==> config.mk <==
export PLATFORM = asap7
export DESIGN_NAME = microsequencer_flat
export DESIGN_NICKNAME = d
export VERILOG_FILES = /design/src/rtl/mseq_pkg.sv /design/src/rtl/microsequencer_if.sv /design/src/rtl/mseq_return_stack.sv /design/src/rtl/microsequencer.sv /design/src/flat_wrapper.sv
export SDC_FILE = /design/constraint.sdc
export NUM_CORES = 1
export LEC_CHECK = 0
export ABC_AREA = 1
export BUFFER_PORTS_ARGS = -buffer_cell BUFx2_ASAP7_75t_R
export CAP_MARGIN = 10
export CORE_AREA = 1 1 8.4 8.6
export CORNER = BC
export DETAILED_ROUTE_END_ITERATION = 10
export DIE_AREA = 0 0 9.4 9.6
export PLACE_DENSITY_LB_ADDON = 0.08
export SLEW_MARGIN = 20
export SYNTH_ARGS = -nofsm -noshare
export SYNTH_HDL_FRONTEND = slang
export SYNTH_SLANG_ARGS = --single-unit
export TNS_END_PERCENT = 20
==> constraint.sdc <==
# times in ps, capacitances in fF
create_clock -name clk -period 220 [get_ports clk]
set_clock_uncertainty 5 [all_clocks]
set_input_delay 22 -clock clk [delete_from_list [all_inputs] [get_ports clk]]
set_output_delay 22 -clock clk [all_outputs]
set_load 1 [all_outputs]
==> src/rtl/mseq_pkg.sv <==
// Shared definitions for the microsequencer: microstore index width,
// next-state op encodings and the named bits of the status vector.
package mseq_pkg;

  // Microstore index width (64-entry microstore).
  localparam int ADDR_W = 6;

  // Width of the status vector and of the op/select fields.
  localparam int COND_W = 8;
  localparam int MOP_W  = 3;
  localparam int CSEL_W = 3;

  // Named status bits inside cond_in.
  localparam int COND_MOC = 0;  // memory operation complete
  localparam int COND_CT  = 1;  // condition-tester result

  // Next-state op carried in every microword.
  typedef enum logic [MOP_W-1:0] {
    MOP_JUMP    = 3'b000,
    MOP_INC     = 3'b001,
    MOP_DECODE  = 3'b010,
    MOP_CBR     = 3'b011,
    MOP_CALL    = 3'b100,
    MOP_RET     = 3'b101,
    MOP_WAIT    = 3'b110,
    MOP_RESTART = 3'b111
  } mop_e;

endpackage

==> src/rtl/microsequencer_if.sv <==
// Microword / status bus between the control store side and the
// microsequencer. The sequencer is the slave: it consumes the next-state
// fields and status bits and returns the registered index and flags.
// There is no valid/ready handshake: every field is sampled on every
// rising clock edge, and halt is the only flow control (halt=1 freezes
// all sequencing state for that cycle).
interface microsequencer_if;
  import mseq_pkg::*;

  logic              halt;
  logic [MOP_W-1:0]  mop;
  logic [ADDR_W-1:0] cr_addr;
  logic [CSEL_W-1:0] cond_sel;
  logic              cond_inv;
  logic [COND_W-1:0] cond_in;
  logic [ADDR_W-1:0] dec_addr;
  logic [ADDR_W-1:0] index;
  logic              stack_ovf;
  logic              stack_unf;
  logic              wdog_to;

  // Control-store side: drives the microword fields and status.
  modport master (
    output halt, mop, cr_addr, cond_sel, cond_inv, cond_in, dec_addr,
    input  index, stack_ovf, stack_unf, wdog_to
  );

  // Sequencer side.
  modport slave (
    input  halt, mop, cr_addr, cond_sel, cond_inv, cond_in, dec_addr,
    output index, stack_ovf, stack_unf, wdog_to
  );

endinterface

==> src/rtl/mseq_return_stack.sv <==
// LIFO return-address stack for microsubroutine CALL/RET.
// Push when full and pop when empty are ignored here; the parent owns the
// overflow/underflow flags. clr empties the stack in one cycle. The caller
// guarantees at most one of push/pop/clr per cycle; clr wins if not.
module mseq_return_stack #(
  parameter int DEPTH = 2,
  parameter int W     = 6
) (
  input  logic         clk,
  input  logic         rst,
  input  logic         push,
  input  logic         pop,
  input  logic         clr,
  input  logic [W-1:0] data_in,
  output logic [W-1:0] data_out,
  output logic         full,
  output logic         empty
);

  localparam int CNT_W = $clog2(DEPTH + 1);
  localparam int PTR_W = (DEPTH > 1) ? $clog2(DEPTH) : 1;

  logic [W-1:0]     r_mem [DEPTH];
  logic [CNT_W-1:0] r_count;
  logic [PTR_W-1:0] w_wr_ptr;
  logic [PTR_W-1:0] w_top_ptr;

  assign full      = (r_count == CNT_W'(DEPTH));
  assign empty     = (r_count == '0);
  assign w_wr_ptr  = PTR_W'(r_count);
  assign w_top_ptr = PTR_W'(r_count - 1'b1);
  assign data_out  = empty ? '0 : r_mem[w_top_ptr];

  // Occupancy count: clear, grow on push, shrink on pop.
  always_ff @(posedge clk or posedge rst) begin
    if (rst) begin
      r_count <= '0;
    end else if (clr) begin
      r_count <= '0;
    end else if (push && !full) begin
      r_count <= r_count + 1'b1;
    end else if (pop && !empty) begin
      r_count <= r_count - 1'b1;
    end
  end

  // Entry storage: write the pushed return address into the next free slot.
  always_ff @(posedge clk or posedge rst) begin
    if (rst) begin
      for (int i = 0; i < DEPTH; i++) r_mem[i] <= '0;
    end else if (!clr && push && !full) begin
      r_mem[w_wr_ptr] <= data_in;
    end
  end

endmodule

==> src/rtl/microsequencer.sv <==
// Microsequencer: registers the next 6-bit microstore index each cycle from
// the current microword's next-state fields, status bits and the
// instruction encoder dispatch address. Supports jump, increment, decode
// dispatch, conditional branch, call/return through a small return stack,
// wait-for-condition stalls and restart.
// Optional WAIT watchdog: define MSEQ_WDOG_EN to build it; otherwise WAIT
// can stall forever and wdog_to is tied low.
module microsequencer
  import mseq_pkg::*;
#(
  parameter int RESET_ADDR  = 0,
  parameter int STACK_DEPTH = 2,
  parameter int WDOG_CYCLES = 16,
  parameter int TRAP_ADDR   = 63
) (
  input  logic            clk,
  input  logic            reset,
  microsequencer_if.slave bus
);

  logic [ADDR_W-1:0] r_index;
  logic              r_stack_ovf;
  logic              r_stack_unf;

  logic              w_c;
  logic [ADDR_W-1:0] w_inc;
  logic [ADDR_W-1:0] w_next;
  logic              w_push;
  logic              w_pop;
  logic              w_clr;
  logic              w_set_ovf;
  logic              w_set_unf;
  logic              w_wdog_hit;
  logic [ADDR_W-1:0] w_stk_out;
  logic              w_stk_full;
  logic              w_stk_empty;

  // Selected, optionally inverted condition; index + 1 wraps 63 -> 0.
  assign w_c   = bus.cond_in[bus.cond_sel] ^ bus.cond_inv;
  assign w_inc = r_index + 1'b1;

  // Next-index and stack-command decode for the current microword.
  always_comb begin
    w_next    = r_index;
    w_push    = 1'b0;
    w_pop     = 1'b0;
    w_clr     = 1'b0;
    w_set_ovf = 1'b0;
    w_set_unf = 1'b0;
    case (bus.mop)
      MOP_JUMP:   w_next = bus.cr_addr;
      MOP_INC:    w_next = w_inc;
      MOP_DECODE: w_next = bus.dec_addr;
      MOP_CBR:    w_next = w_c ? bus.cr_addr : w_inc;
      MOP_CALL: begin
        // The jump is always taken; a full stack only loses the return.
        w_next = bus.cr_addr;
        if (w_stk_full) w_set_ovf = 1'b1;
        else            w_push    = 1'b1;
      end
      MOP_RET: begin
        if (w_stk_empty) begin
          w_next    = ADDR_W'(RESET_ADDR);
          w_set_unf = 1'b1;
        end else begin
          w_next = w_stk_out;
          w_pop  = 1'b1;
        end
      end
      MOP_WAIT: begin
        if (w_c)             w_next = bus.cr_addr;
        else if (w_wdog_hit) w_next = ADDR_W'(TRAP_ADDR);
        else                 w_next = r_index;
      end
      MOP_RESTART: begin
        w_next = ADDR_W'(RESET_ADDR);
        w_clr  = 1'b1;
      end
      default: w_next = r_index;
    endcase
  end

  // Index register: frozen while halted.
  always_ff @(posedge clk or posedge reset) begin
    if (reset) begin
      r_index <= ADDR_W'(RESET_ADDR);
    end else if (!bus.halt) begin
      r_index <= w_next;
    end
  end

  // Sticky stack error flags; only reset clears them.
  always_ff @(posedge clk or posedge reset) begin
    if (reset) begin
      r_stack_ovf <= 1'b0;
      r_stack_unf <= 1'b0;
    end else if (!bus.halt) begin
      if (w_set_ovf) r_stack_ovf <= 1'b1;
      if (w_set_unf) r_stack_unf <= 1'b1;
    end
  end

  mseq_return_stack #(
    .DEPTH (STACK_DEPTH),
    .W     (ADDR_W)
  ) u_stack (
    .clk      (clk),
    .rst      (reset),
    .push     (w_push && !bus.halt),
    .pop      (w_pop  && !bus.halt),
    .clr      (w_clr  && !bus.halt),
    .data_in  (w_inc),
    .data_out (w_stk_out),
    .full     (w_stk_full),
    .empty    (w_stk_empty)
  );

`ifdef MSEQ_WDOG_EN
  localparam int WD_W = (WDOG_CYCLES > 1) ? $clog2(WDOG_CYCLES) : 1;

  logic [WD_W-1:0] r_wdog_cnt;
  logic            r_wdog_to;
  logic            w_waiting;

  // Stalled in WAIT this cycle; the last allowed stall cycle trips the trap.
  assign w_waiting  = (bus.mop == MOP_WAIT) && !w_c;
  assign w_wdog_hit = w_waiting && (r_wdog_cnt == WD_W'(WDOG_CYCLES - 1));

  // Stall counter: counts non-halted WAIT stall cycles, clears otherwise.
  always_ff @(posedge clk or posedge reset) begin
    if (reset) begin
      r_wdog_cnt <= '0;
    end else if (!bus.halt) begin
      if (w_waiting && !w_wdog_hit) r_wdog_cnt <= r_wdog_cnt + 1'b1;
      else                          r_wdog_cnt <= '0;
    end
  end

  // Sticky timeout flag.
  always_ff @(posedge clk or posedge reset) begin
    if (reset) begin
      r_wdog_to <= 1'b0;
    end else if (!bus.halt && w_wdog_hit) begin
      r_wdog_to <= 1'b1;
    end
  end

  assign bus.wdog_to = r_wdog_to;
`else
  logic w_unused_wdog;
  assign w_unused_wdog = WDOG_CYCLES[0];
  assign w_wdog_hit    = 1'b0;
  assign bus.wdog_to   = 1'b0;
`endif

  assign bus.index     = r_index;
  assign bus.stack_ovf = r_stack_ovf;
  assign bus.stack_unf = r_stack_unf;

endmodule

==> src/flat_wrapper.sv <==
// flat-port wrapper written by rule: the top's interface ports become plain ports
module microsequencer_flat import mseq_pkg::*;
#(
  parameter int RESET_ADDR  = 0,
  parameter int STACK_DEPTH = 2,
  parameter int WDOG_CYCLES = 16,
  parameter int TRAP_ADDR   = 63
)
  (clk, reset, bus_halt, bus_mop, bus_cr_addr, bus_cond_sel, bus_cond_inv, bus_cond_in, bus_dec_addr, bus_index, bus_stack_ovf, bus_stack_unf, bus_wdog_to);
  microsequencer_if bus_i ();
  input  logic clk;
  input  logic reset;
  input wire logic [$bits(bus_i.halt)-1:0] bus_halt;
  input wire logic [$bits(bus_i.mop)-1:0] bus_mop;
  input wire logic [$bits(bus_i.cr_addr)-1:0] bus_cr_addr;
  input wire logic [$bits(bus_i.cond_sel)-1:0] bus_cond_sel;
  input wire logic [$bits(bus_i.cond_inv)-1:0] bus_cond_inv;
  input wire logic [$bits(bus_i.cond_in)-1:0] bus_cond_in;
  input wire logic [$bits(bus_i.dec_addr)-1:0] bus_dec_addr;
  output wire logic [$bits(bus_i.index)-1:0] bus_index;
  output wire logic [$bits(bus_i.stack_ovf)-1:0] bus_stack_ovf;
  output wire logic [$bits(bus_i.stack_unf)-1:0] bus_stack_unf;
  output wire logic [$bits(bus_i.wdog_to)-1:0] bus_wdog_to;
  assign bus_i.halt = bus_halt;
  assign bus_i.mop = bus_mop;
  assign bus_i.cr_addr = bus_cr_addr;
  assign bus_i.cond_sel = bus_cond_sel;
  assign bus_i.cond_inv = bus_cond_inv;
  assign bus_i.cond_in = bus_cond_in;
  assign bus_i.dec_addr = bus_dec_addr;
  assign bus_index = bus_i.index;
  assign bus_stack_ovf = bus_i.stack_ovf;
  assign bus_stack_unf = bus_i.stack_unf;
  assign bus_wdog_to = bus_i.wdog_to;
  microsequencer #(.RESET_ADDR(RESET_ADDR), .STACK_DEPTH(STACK_DEPTH), .WDOG_CYCLES(WDOG_CYCLES), .TRAP_ADDR(TRAP_ADDR)) u_core (.clk(clk), .reset(reset), .bus(bus_i));
endmodule
Word-level counts from Yosys, hierarchy flattened. Cells that the tools add are included.

Word-level logic and storage cells: 69. Input bits: 30. Register bits after elaboration: 22. Output and inout bits: 9.

Magnitude comparators: 4. Bitwise operators: 4. Reduce and logical (&&, ||, !) cells: 19. Muxes and demuxes: 24. Add/subtract/negate cells: 3. Equal/unequal tests: 9.

Operators by type and width (count): 6-bit two-way mux (7); 6-bit case mux with 7 select lines (1); 12-bit bitwise mux (1); 3-bit == test, second input constant (4); 1-bit two-way mux (10); 1-bit logical AND (8); 6-bit by 1-bit adder with 6-bit output, second input constant (1); 6-bit demux with 1-bit select (1); 3-bit by 2-bit == test with 1-bit output, second input constant (2); 2-bit two-way mux (3); 2-bit AND reduction (3); 2-bit >= comparator, second input constant (2); 1-bit zero test (4); 3-bit by 4-bit < comparator with 1-bit output, second input constant (1); 1-bit NOT with 2-bit output (2); 1-bit binary-select mux with 3-bit select (1); 3-bit by 1-bit == test with 1-bit output, second input constant (1); 3-bit zero test (1); 3-bit nonzero test (1); 2-bit by 1-bit adder with 2-bit output, second input constant (1); 2-bit == test, second input constant (1); 2-bit zero test (1); 2-bit by 1-bit < comparator with 1-bit output, second input constant (1); 2-bit by 1-bit != test with 1-bit output, second input constant (1); 4 further kinds (4).

Logic depth before layout (Yosys ltp). Gate-level depths: netlist (run 1).

Depth after elaboration: 8. Mapped depth: 10. Mapped depth without buffers: 9.

Cells and area by module. Synthesis (run 1) repeated with hierarchy kept, for this count alone.

Cells, all modules: 259. Area total of the unflattened synthesis: 31.260 sq um.

Modules (own cells, without submodules): microsequencer (cells each 175, area an instance 19.275 sq um, sequential area each 3.033 sq um, instances 1); mseq_return_stack (cells each 84, area an instance 11.985 sq um, sequential area each 5.307 sq um, instances 1).

Worst setup path after synthesis (run 1). Ideal clock, no wire load.

Path kind: flip-flop to flip-flop. Start point: reg u_core.u_stack.r_count[0]. End point: reg u_core.r_index[4] (netlist: u_core.bus.index[4]). Path slack: 32.6 ps. Clock period less this slack: 187.4 ps. Arrival: 167.3 ps. Setup time: 15.1 ps. Buffers on the path: 1. Required time: 199.9 ps. Cell stages (with the launch flop): 9. Cell sequence: DFFASRHQNx1 -> BUFx2 -> INVx1 -> NOR2x1 -> AND2x2 -> OAI21x1 -> NAND3x1 -> NOR3x1 -> AOI21x1.

Word-level cells in the longest chain between the ends: 7. Elaborated cells on any way between the ends: 8. Classes of those cells: add/sub (1); mux (5); bitwise (1); reduce/logical (1).

RTL lines: start, declared (line mseq_return_stack.sv:24) `logic [CNT_W-1:0] r_count;`; start signal, assigned (line mseq_return_stack.sv:41) `r_count <= r_count + 1'b1;`; start signal, assigned (line mseq_return_stack.sv:43) `r_count <= r_count - 1'b1;`; 2-bit by 1-bit subtractor with 2-bit output; 1-bit NOT with 2-bit output (implied by the code) (line mseq_return_stack.sv:32) `assign data_out = empty ? '0 : r_mem[w_top_ptr];`; 6-bit two-way mux (implied by the code) (3 in a row) (line mseq_return_stack.sv:32); 6-bit two-way mux * (line microsequencer.sv:62) `if (w_stk_empty) begin`; 6-bit case mux with 7 select lines * (line microsequencer.sv:50) `case (bus.mop)`; end signal, assigned (line microsequencer.sv:86) `r_index <= ADDR_W'(RESET_ADDR);`; end signal, assigned (line microsequencer.sv:88) `r_index <= w_next;`; end, declared (line microsequencer.sv:21) `logic [ADDR_W-1:0] r_index;`.

Mark *: on every way between the ends. The rest lies on a longest branch, timed or not. The select of a mux whose other input is x is not followed. A chain may end at the register's enable or synchronous reset.

Worst setup path after layout (run 1). Same ends and word-level chain as after synthesis.

==> results of run 1 <==
==> worst reg2reg max path, delay by kind of cell, from the launching register on <==
| kind | cells | stage delay [ps] |
|---|---|---|
| buf+inv | 1 | 21 |
| simple gates | 4 | 88 |
| flops | 1 | 47 |
| compound gates | 2 | 19 |
==> cell families (layout without fill, tap and decap cells) <==
group           after synthesis  count (layout)  synth area share [%]
buf+inv                      63              99                  11.6
simple gates                 81              81                  27.2
other cells                   2              23                 0.291
compound gates               78              78                  29.4
xor+xnor                      7               7                  3.73
flops                        22              22                  27.7
==> synthesized netlist by cell type, types with 2 or more instances <==
| cell | count | area (µm²) |
|---|---|---|
| NAND3x1 | 5 | 0.802 |
| NOR3x1 | 7 | 1.12 |
| AO22x1 | 2 | 0.262 |
| AOI21x1 | 33 | 3.85 |
| OAI21x1 | 22 | 2.57 |
| OA21x2 | 3 | 0.306 |
| OAI22x1 | 2 | 0.292 |
| AND3x1 | 7 | 0.612 |
| INVx1 | 48 | 2.10 |
| OA22x2 | 3 | 0.437 |
| AND2x2 | 11 | 0.962 |
| AND4x1 | 2 | 0.204 |
| AO21x1 | 13 | 1.14 |
| OR2x2 | 2 | 0.175 |
| DFFASRHQNx1 | 22 | 8.34 |
| NOR2x1 | 27 | 2.36 |
| BUFx2 | 8 | 0.583 |
| NAND2x1 | 16 | 1.40 |
| INVx2 | 3 | 0.175 |
| NOR2x2 | 3 | 0.437 |
| XOR2x2 | 7 | 1.12 |
==> registers in the layout, indices dropped and copies added, names as in the netlist <==
register	count
u_core.bus.stack_ovf	1
u_core.bus.index	6
u_core.bus.stack_unf	1
u_core.u_stack.r_mem	12
u_core.u_stack.r_count	2
==> through the flow <==
| stage | utilization (%) | setup slack (ps) | hold slack [ps] | cells | area [µm²] |
|---|---|---|---|---|---|
| after floorplan | - | 32.6 | 33.2 | 274 | 31.0 |
| after global placement | 64.8 | 27.8 | 40.3 | 360 | 34.7 |
| after detailed placement | 64.8 | 26.1 | 40.6 | 360 | 34.7 |
| after CTS | 65.4 | 28.1 | 5.16 | 364 | 35.0 |
| after global routing | 65.4 | 19.4 | 5.21 | 364 | 35.0 |
| final | 65.4 | 26.7 | 6.20 | 364 | 35.0 |
==> final cells by class <==
type	count	area (µm²)
fill	322	18.5
multi-input combinational	166	18.1
sequential	22	8.34
timing repair buffer	43	3.22
inverter	52	2.42
tap	54	1.57
tie	23	1.01
clock buffer	3	0.219
clock inverter	1	0.0729
==> where the power goes <==
| part | internal (mW) | leakage [nW] | switching [mW] | total [mW] |
|---|---|---|---|---|
| Combinational | 0.189 | 14.2 | 0.214 | 0.403 |
| Sequential | 0.241 | 2.61 | 0.0468 | 0.288 |
| Clock | 0.0214 | 0.179 | 0.0520 | 0.0733 |
==> layout by cell type, fill, tap and decap left out, types with 11 or more instances in the layout <==
cell         synthesis  final
AO21x1              13     13
TIEHIx1              1     22
DFFASRHQNx1         22     22
BUFx2                8     40
AND2x2              11     11
NAND2x1             16     16
OAI21x1             22     22
INVx1               48     48
AOI21x1             33     33
NOR2x1              27     27
==> worst max path at each step <==
stage,slack (ps),start,endpoint
global route,19,u_core.u_stack.r_count[0],u_core.bus.index[4]
floorplan,33,u_core.u_stack.r_count[0],u_core.bus.index[4]
detailed placement,26,bus_cond_sel[0],u_core.bus.index[3]
global placement,28,bus_cond_sel[0],u_core.bus.index[5]
finish,27,u_core.u_stack.r_count[0],u_core.bus.index[4]
CTS,28,u_core.u_stack.r_count[0],u_core.bus.index[4]
==> layer usage <==
layer | wire length, µm | part of all wire [%] | global-route usage [%]
M5 | 25 | 4.5 | 3.55
M7 | 0 | 0 | 0
M2 | 223 | 40 | 18.9
M3 | 266 | 47 | 15.8
M6 | 0 | 0 | 0
M4 | 45 | 8.0 | 1.69
==> key figures, run 1 <==
Run status
  – Status: finished clean

Logic synthesis
  – #FFs+latches synth: 22
  – Gate count of the mapped netlist: 253
  – Syn_area_per_cell: 0.119 µm²
  – Yosys warns: 1
  – Distinct cell type count after synthesis: 28
  – Post-synth ARST share: 100%
  – Top_reg_cell synth: DFFASRHQNx1
  – Sequential share of the synthesized area: 27.7%
  – Synthesized cell area: 30.1 µm²

Setup path
  – Critical path class: reg2reg
  – R2R Path End: u_core.bus.index[4]
  – Largest fanout on the critical path: 8
  – Crit path largest cell delay: 47 ps
  – Worst path depth: 7
  – Worst EP arrival: 212 ps
  – Crit. End Element: register
  – Critical path's top delay family: simple AND/OR/NAND/NOR gates
  – R2R setup slack: 27 ps
  – Reg2Reg Depth: 7
  – Worst Path Required: 239 ps
  – Buf+Inv Stages, Crit Path: 1
  – Worst path cell trace: INVx1 -> NOR2x1 -> AND2x2 -> OAI21x1 -> NAND3x1 -> NOR3x1 -> AOI21x1
  – R2R Path Start: u_core.u_stack.r_count[0]
  – Critical path startpoint category: register
  – Crit path max-delay cell type: DFFASRHQNx1

Timing
  – Tightest Pin Transition: 138 ps
  – Minimum clock period: 193 ps
  – Maximum clock frequency: 5170 MHz
  – Pins Over Slew Limit: 0
  – Final period util: 87.9%
  – Max transition margin: 56.8%
  – Setup violators final: 0
  – Final Hold Vio Count: 0
  – TNS Setup: 0 ps
  – RSZ-0062 raised after global routing: no

Routing
  – Via count: 2246
  – Post-route DRC violation count: 0
  – Vias/cell: 6.17
  – Drt initial violations: 21
  – DR pass1 iterations: 3
  – Routed WL: 561 µm
  – Routed len/inst: 1.54 µm
  – Final ANT Viol Nets: 0

Power
  – Pwr/cell area: 21800 mW/mm²
  – Peak supply drop: 4400 µV
  – Leak: 17.0 nW
  – Tot Pwr: 764 µW

Final layout
  – Layout area overhead: 16.4%
  – Antenna cell count: 0
  – Final net count: 341
  – Share of cells above drive strength 1: 25.8%

Job
  – Max-Cap Viols: 0

CTS
  – Hold_buf cts: 0
  – Clock Tree Root: BUFx2
  – H-tree levels: 1
  – Sink Count: 22
  – Clock-pin slew on the worst setup and hold paths: 31 ps
  – TritonCTS Buffers: 3
  – CTS tree: built
  – Longest Clk Path Bufs: 2
  – Setup Buffers After CTS: 0
  – Later-pin clock latency in the skew report: 37 ps
  – # resized after CTS: 0

Min path
  – Worst Hold Class: in2reg
  – Endpoint, Worst Hold: u_core.bus.index[0]
  – Worst hold start: bus_cr_addr[0]
  – Worst Hold Depth: 5

Place
  – Buffers on Ports: 37
  – DP HPWL: 459 µm
  – RD Place Congestion: 0.550

Floorplanning
  – I/O pins: 39
  – Rows: 27
  – Die span in y: 9.60 µm
  – Starting Density: 56.2%
  – CORE AREA: 53.5 µm²
  – Die width: 9.40 µm
  – Die ar.: 90.2 µm²

Global routing
  – Vias in the first global route: 2093
  – Largest net degree at the start of global routing: 23
  – Grt total ovfl: 0
  – Global-route wire length before repair: 925 µm
  – Total GRT Usage: 8.16%
(Power assumes the default switching activity.)
==> run 2, diff against run 1 <==
Settings changed: CORE_AREA 1 1 8.4 8.6 to 1 1 8.5 8.7, DIE_AREA 0 0 9.4 9.6 to 0 0 9.5 9.7, SYNTH_HIERARCHICAL from default to 1, SYNTH_MINIMUM_KEEP_SIZE from default to 0.
==> run 2 against run 1 <==
Net effect:
- hold slack lost 0.55 ps
- die area grew 2.1%
- sequential power is essentially flat
- critical endpoint is now u_core/u_stack/r_mem[3]
- register-to-register slack lost 20 ps
- non-clock buffer count grew 4
- first-iteration DRC count shrank 38%
- via count grew 1.5%
- sequential cell count is the same
- global-route usage shrank 0.45 points
- combinational power grew 11%
- area after synthesis grew 4.0%
==> key figures, run 2 <==
Run status
  – Status: finished clean (unchanged)

Global routing
  – M3 usage: 14.9% (was 15.8%)
  – Vias in the first global route: 2121 (was 2093)
  – Grt total ovfl: 0 (unchanged)
  – Largest net degree at the start of global routing: 15 (was 23)
  – GR M2 Demand/Resource: 17.8% (was 18.9%)
  – Top Usage Layer GRT: M2 (unchanged)
  – M4 Use GR: 2.12% (was 1.69%)
  – Global-route wire length before repair: 912 µm (was 925 µm)
  – Total GRT Usage: 7.71% (was 8.16%)

Final layout
  – Fin area: 36.2 µm² (was 35.0 µm²)
  – Max reg flops: 12 (unchanged)
  – Layout area overhead: 15.9% (was 16.4%)
  – Antenna cell count: 0 (unchanged)
  – Most common cell after layout, fill and taps aside: INVx1 (unchanged)
  – Top reg by flops: u_core/u_stack/r_mem (was u_core.u_stack.r_mem)
  – FILL cells: 360 (was 322)
  – Most frequent cells in the layout: INVx1, BUFx2, AOI21x1 (unchanged)
  – Share of cells above drive strength 1: 27.9% (was 25.8%)
  – Final net count: 350 (was 341)

Setup path
  – Crit. End Element: register (unchanged)
  – Critical path startpoint category: register (unchanged)
  – R2R Path End: u_core/u_stack/r_mem[3] (was u_core.bus.index[4])
  – R2R Path Start: u_core/u_stack/r_count[0] (was u_core.u_stack.r_count[0])
  – Worst Path Required: 240 ps (was 239 ps)
  – R2R setup slack: 7 ps (was 27 ps)
  – Largest fanout on the critical path: 12 (was 8)
  – Worst EP arrival: 233 ps (was 212 ps)
  – Critical path class: reg2reg (unchanged)
  – Reg2Reg Depth: 8 (was 7)

Power
  – Pwr/cell area: 22400 mW/mm² (was 21800 mW/mm²)
  – Peak supply drop: 3910 µV (was 4400 µV)
  – Leak: 17.6 nW (was 17.0 nW)

Logic synthesis
  – Distinct cell type count after synthesis: 28 (unchanged)
  – Post-synth ARST share: 100% (unchanged)
  – Sequential share of the synthesized area: 26.7% (was 27.7%)
  – Synthesized cell area: 31.3 µm² (was 30.1 µm²)
  – Yosys warns: 34 (was 1)
  – #FFs+latches synth: 22 (unchanged)
  – Most instantiated library cell after synthesis: INVx1 (unchanged)
  – Syn_area_per_cell: 0.121 µm² (was 0.119 µm²)
  – Gate count of the mapped netlist: 259 (was 253)
  – Synth top area share: 26.7% (was 27.7%)
  – Synth area leader: DFFASRHQNx1 (unchanged)
  – Synth area leaders: DFFASRHQNx1, AOI21x1, OAI21x1 (unchanged)
  – Top_reg_cell synth: DFFASRHQNx1 (unchanged)
  – Most frequent cells after synthesis: INVx1, AOI21x1, NOR2x1, DFFASRHQNx1, OAI21x1 (unchanged)

Routing
  – Final ANT Viol Nets: 0 (unchanged)
  – Post-route DRC violation count: 0 (unchanged)
  – Routed WL: 563 µm (was 561 µm)
  – Routed len/inst: 1.50 µm (was 1.54 µm)
  – DR pass1 iterations: 3 (unchanged)
  – Drt initial violations: 13 (was 21)
  – Via count: 2279 (was 2246)
  – Vias/cell: 6.08 (was 6.17)

Timing
  – Minimum clock period: 213 ps (was 193 ps)
  – RSZ-0062 raised after global routing: no (unchanged)
  – Worst Hold Slack: 5.65 ps (was 6.20 ps)
  – Max transition margin: 72.7% (was 56.8%)
  – Maximum clock frequency: 4690 MHz (was 5170 MHz)
  – TNS Setup: 0 ps (unchanged)
  – Final period util: 96.9% (was 87.9%)
  – Pins Over Slew Limit: 0 (unchanged)
  – Setup violators final: 0 (unchanged)
  – Final Hold Vio Count: 0 (unchanged)
  – Tightest Pin Transition: 87.3 ps (was 138 ps)

Floorplanning
  – Rows: 28 (was 27)
  – I/O pins: 39 (unchanged)
  – Die span in y: 9.70 µm (was 9.60 µm)
  – Die ar.: 92.2 µm² (was 90.2 µm²)
  – Starting Density: 55.5% (was 56.2%)
  – Die width: 9.50 µm (was 9.40 µm)
  – CORE AREA: 56.3 µm² (was 53.5 µm²)

Job
  – Max-Cap Viols: 0 (unchanged)

CTS
  – # resized after CTS: 0 (unchanged)
  – Sink Count: 22 (unchanged)
  – Longest Clk Path Bufs: 2 (unchanged)
  – Later-pin clock latency in the skew report: 37 ps (about the same)
  – Clock-pin slew on the worst setup and hold paths: 31 ps (about the same)
  – CTS tree: built (unchanged)
  – TritonCTS Buffers: 3 (unchanged)
  – Clock Tree Root: BUFx2 (unchanged)
  – H-tree levels: 1 (unchanged)
  – Setup Buffers After CTS: 0 (unchanged)

Place
  – Area after DPL: 35.8 µm² (was 34.7 µm²)
  – Buffers on Ports: 37 (unchanged)
  – DP HPWL: 488 µm (was 459 µm)
  – RD Place Congestion: 0.549 (was 0.550)

Min path
  – Worst Hold Class: in2async (was in2reg)
[run 2: per-layer routing]
layer,wire (µm),up-vias,share of wire (%)
M1,-,923,-
M2,217,1210,39
M3,273,118,48
M4,44,28,7.8
M5,27,0,4.8
M6,0,0,0
M7,0,-,0
[run 2: repair_timing]
item	CTS	global route
hold buffers	2	0
hold endpoints to repair	22	0
endpoints found under the setup margin	0	1
[run 2: how the worst max path moves through the flow]
stage | to | cells past startpoint | startpoint | slack, ps
3_5_place_dp | u_core/u_stack/r_mem[11] | 9 | u_core/u_stack/r_count[0] | 11
3_3_place_gp | u_core/u_stack/r_mem[8] | 9 | u_core/u_stack/r_count[0] | 13
2_1_floorplan | u_core/u_stack/r_mem[6] | 9 | bus_halt | 7
6_report | u_core/u_stack/r_mem[3] | 8 | u_core/u_stack/r_count[0] | 7
4_1_cts | u_core/u_stack/r_mem[7] | 9 | u_core/u_stack/r_count[0] | 8
5_1_grt | u_core/u_stack/r_mem[3] | 9 | u_core/u_stack/r_count[0] | 0.8
[run 2: layout make-up]
cell class              instances  area (µm²)  share of cell area [%]
clock buffers                   3       0.219                   0.603
multi-input cells             168        18.8                    52.0
tie cells                      23        1.01                    2.78
repair buffers                 47        3.54                    9.77
inverters                      55        2.60                    7.16
flip-flops and latches         22        8.34                    23.0
well taps                      56        1.63                    4.51
clock inverters                 1      0.0729                   0.201
[run 2: kinds of logic after synthesis]
logic type | after synthesis | share of synthesized area (%)
compound gates | 84 | 31.7
xor+xnor | 5 | 2.57
buf+inv | 66 | 12.6
flops | 22 | 26.7
other cells | 3 | 0.420
simple gates | 79 | 26.0
[run 2: power by group]
group | switching [mW] | internal [mW] | total (mW)
logic | 0.243 | 0.203 | 0.446
clock network | 0.0532 | 0.0214 | 0.0746
registers | 0.0497 | 0.241 | 0.291
total | 0.346 | 0.466 | 0.811
[run 2: critical path, stage by stage (launching register included)]
cell and delay, ps:
DFFASRHQNx1 54, BUFx3 24, INVx4 13, NOR2x2 14
INVx1 8, AND2x2 22, NAND2x2 12, NOR2x2 22
AO21x2 22
[run 2: stage by stage]
step	utilization (%)	std cells	setup slack [ps]	total power, mW
floorplan	-	279	7.42	0.682
global placement	63.6	369	13.4	0.737
detailed placement	63.6	369	11.4	0.740
CTS	64.3	375	7.86	0.812
global route	64.3	375	0.830	0.838
finish	64.3	375	6.79	0.811
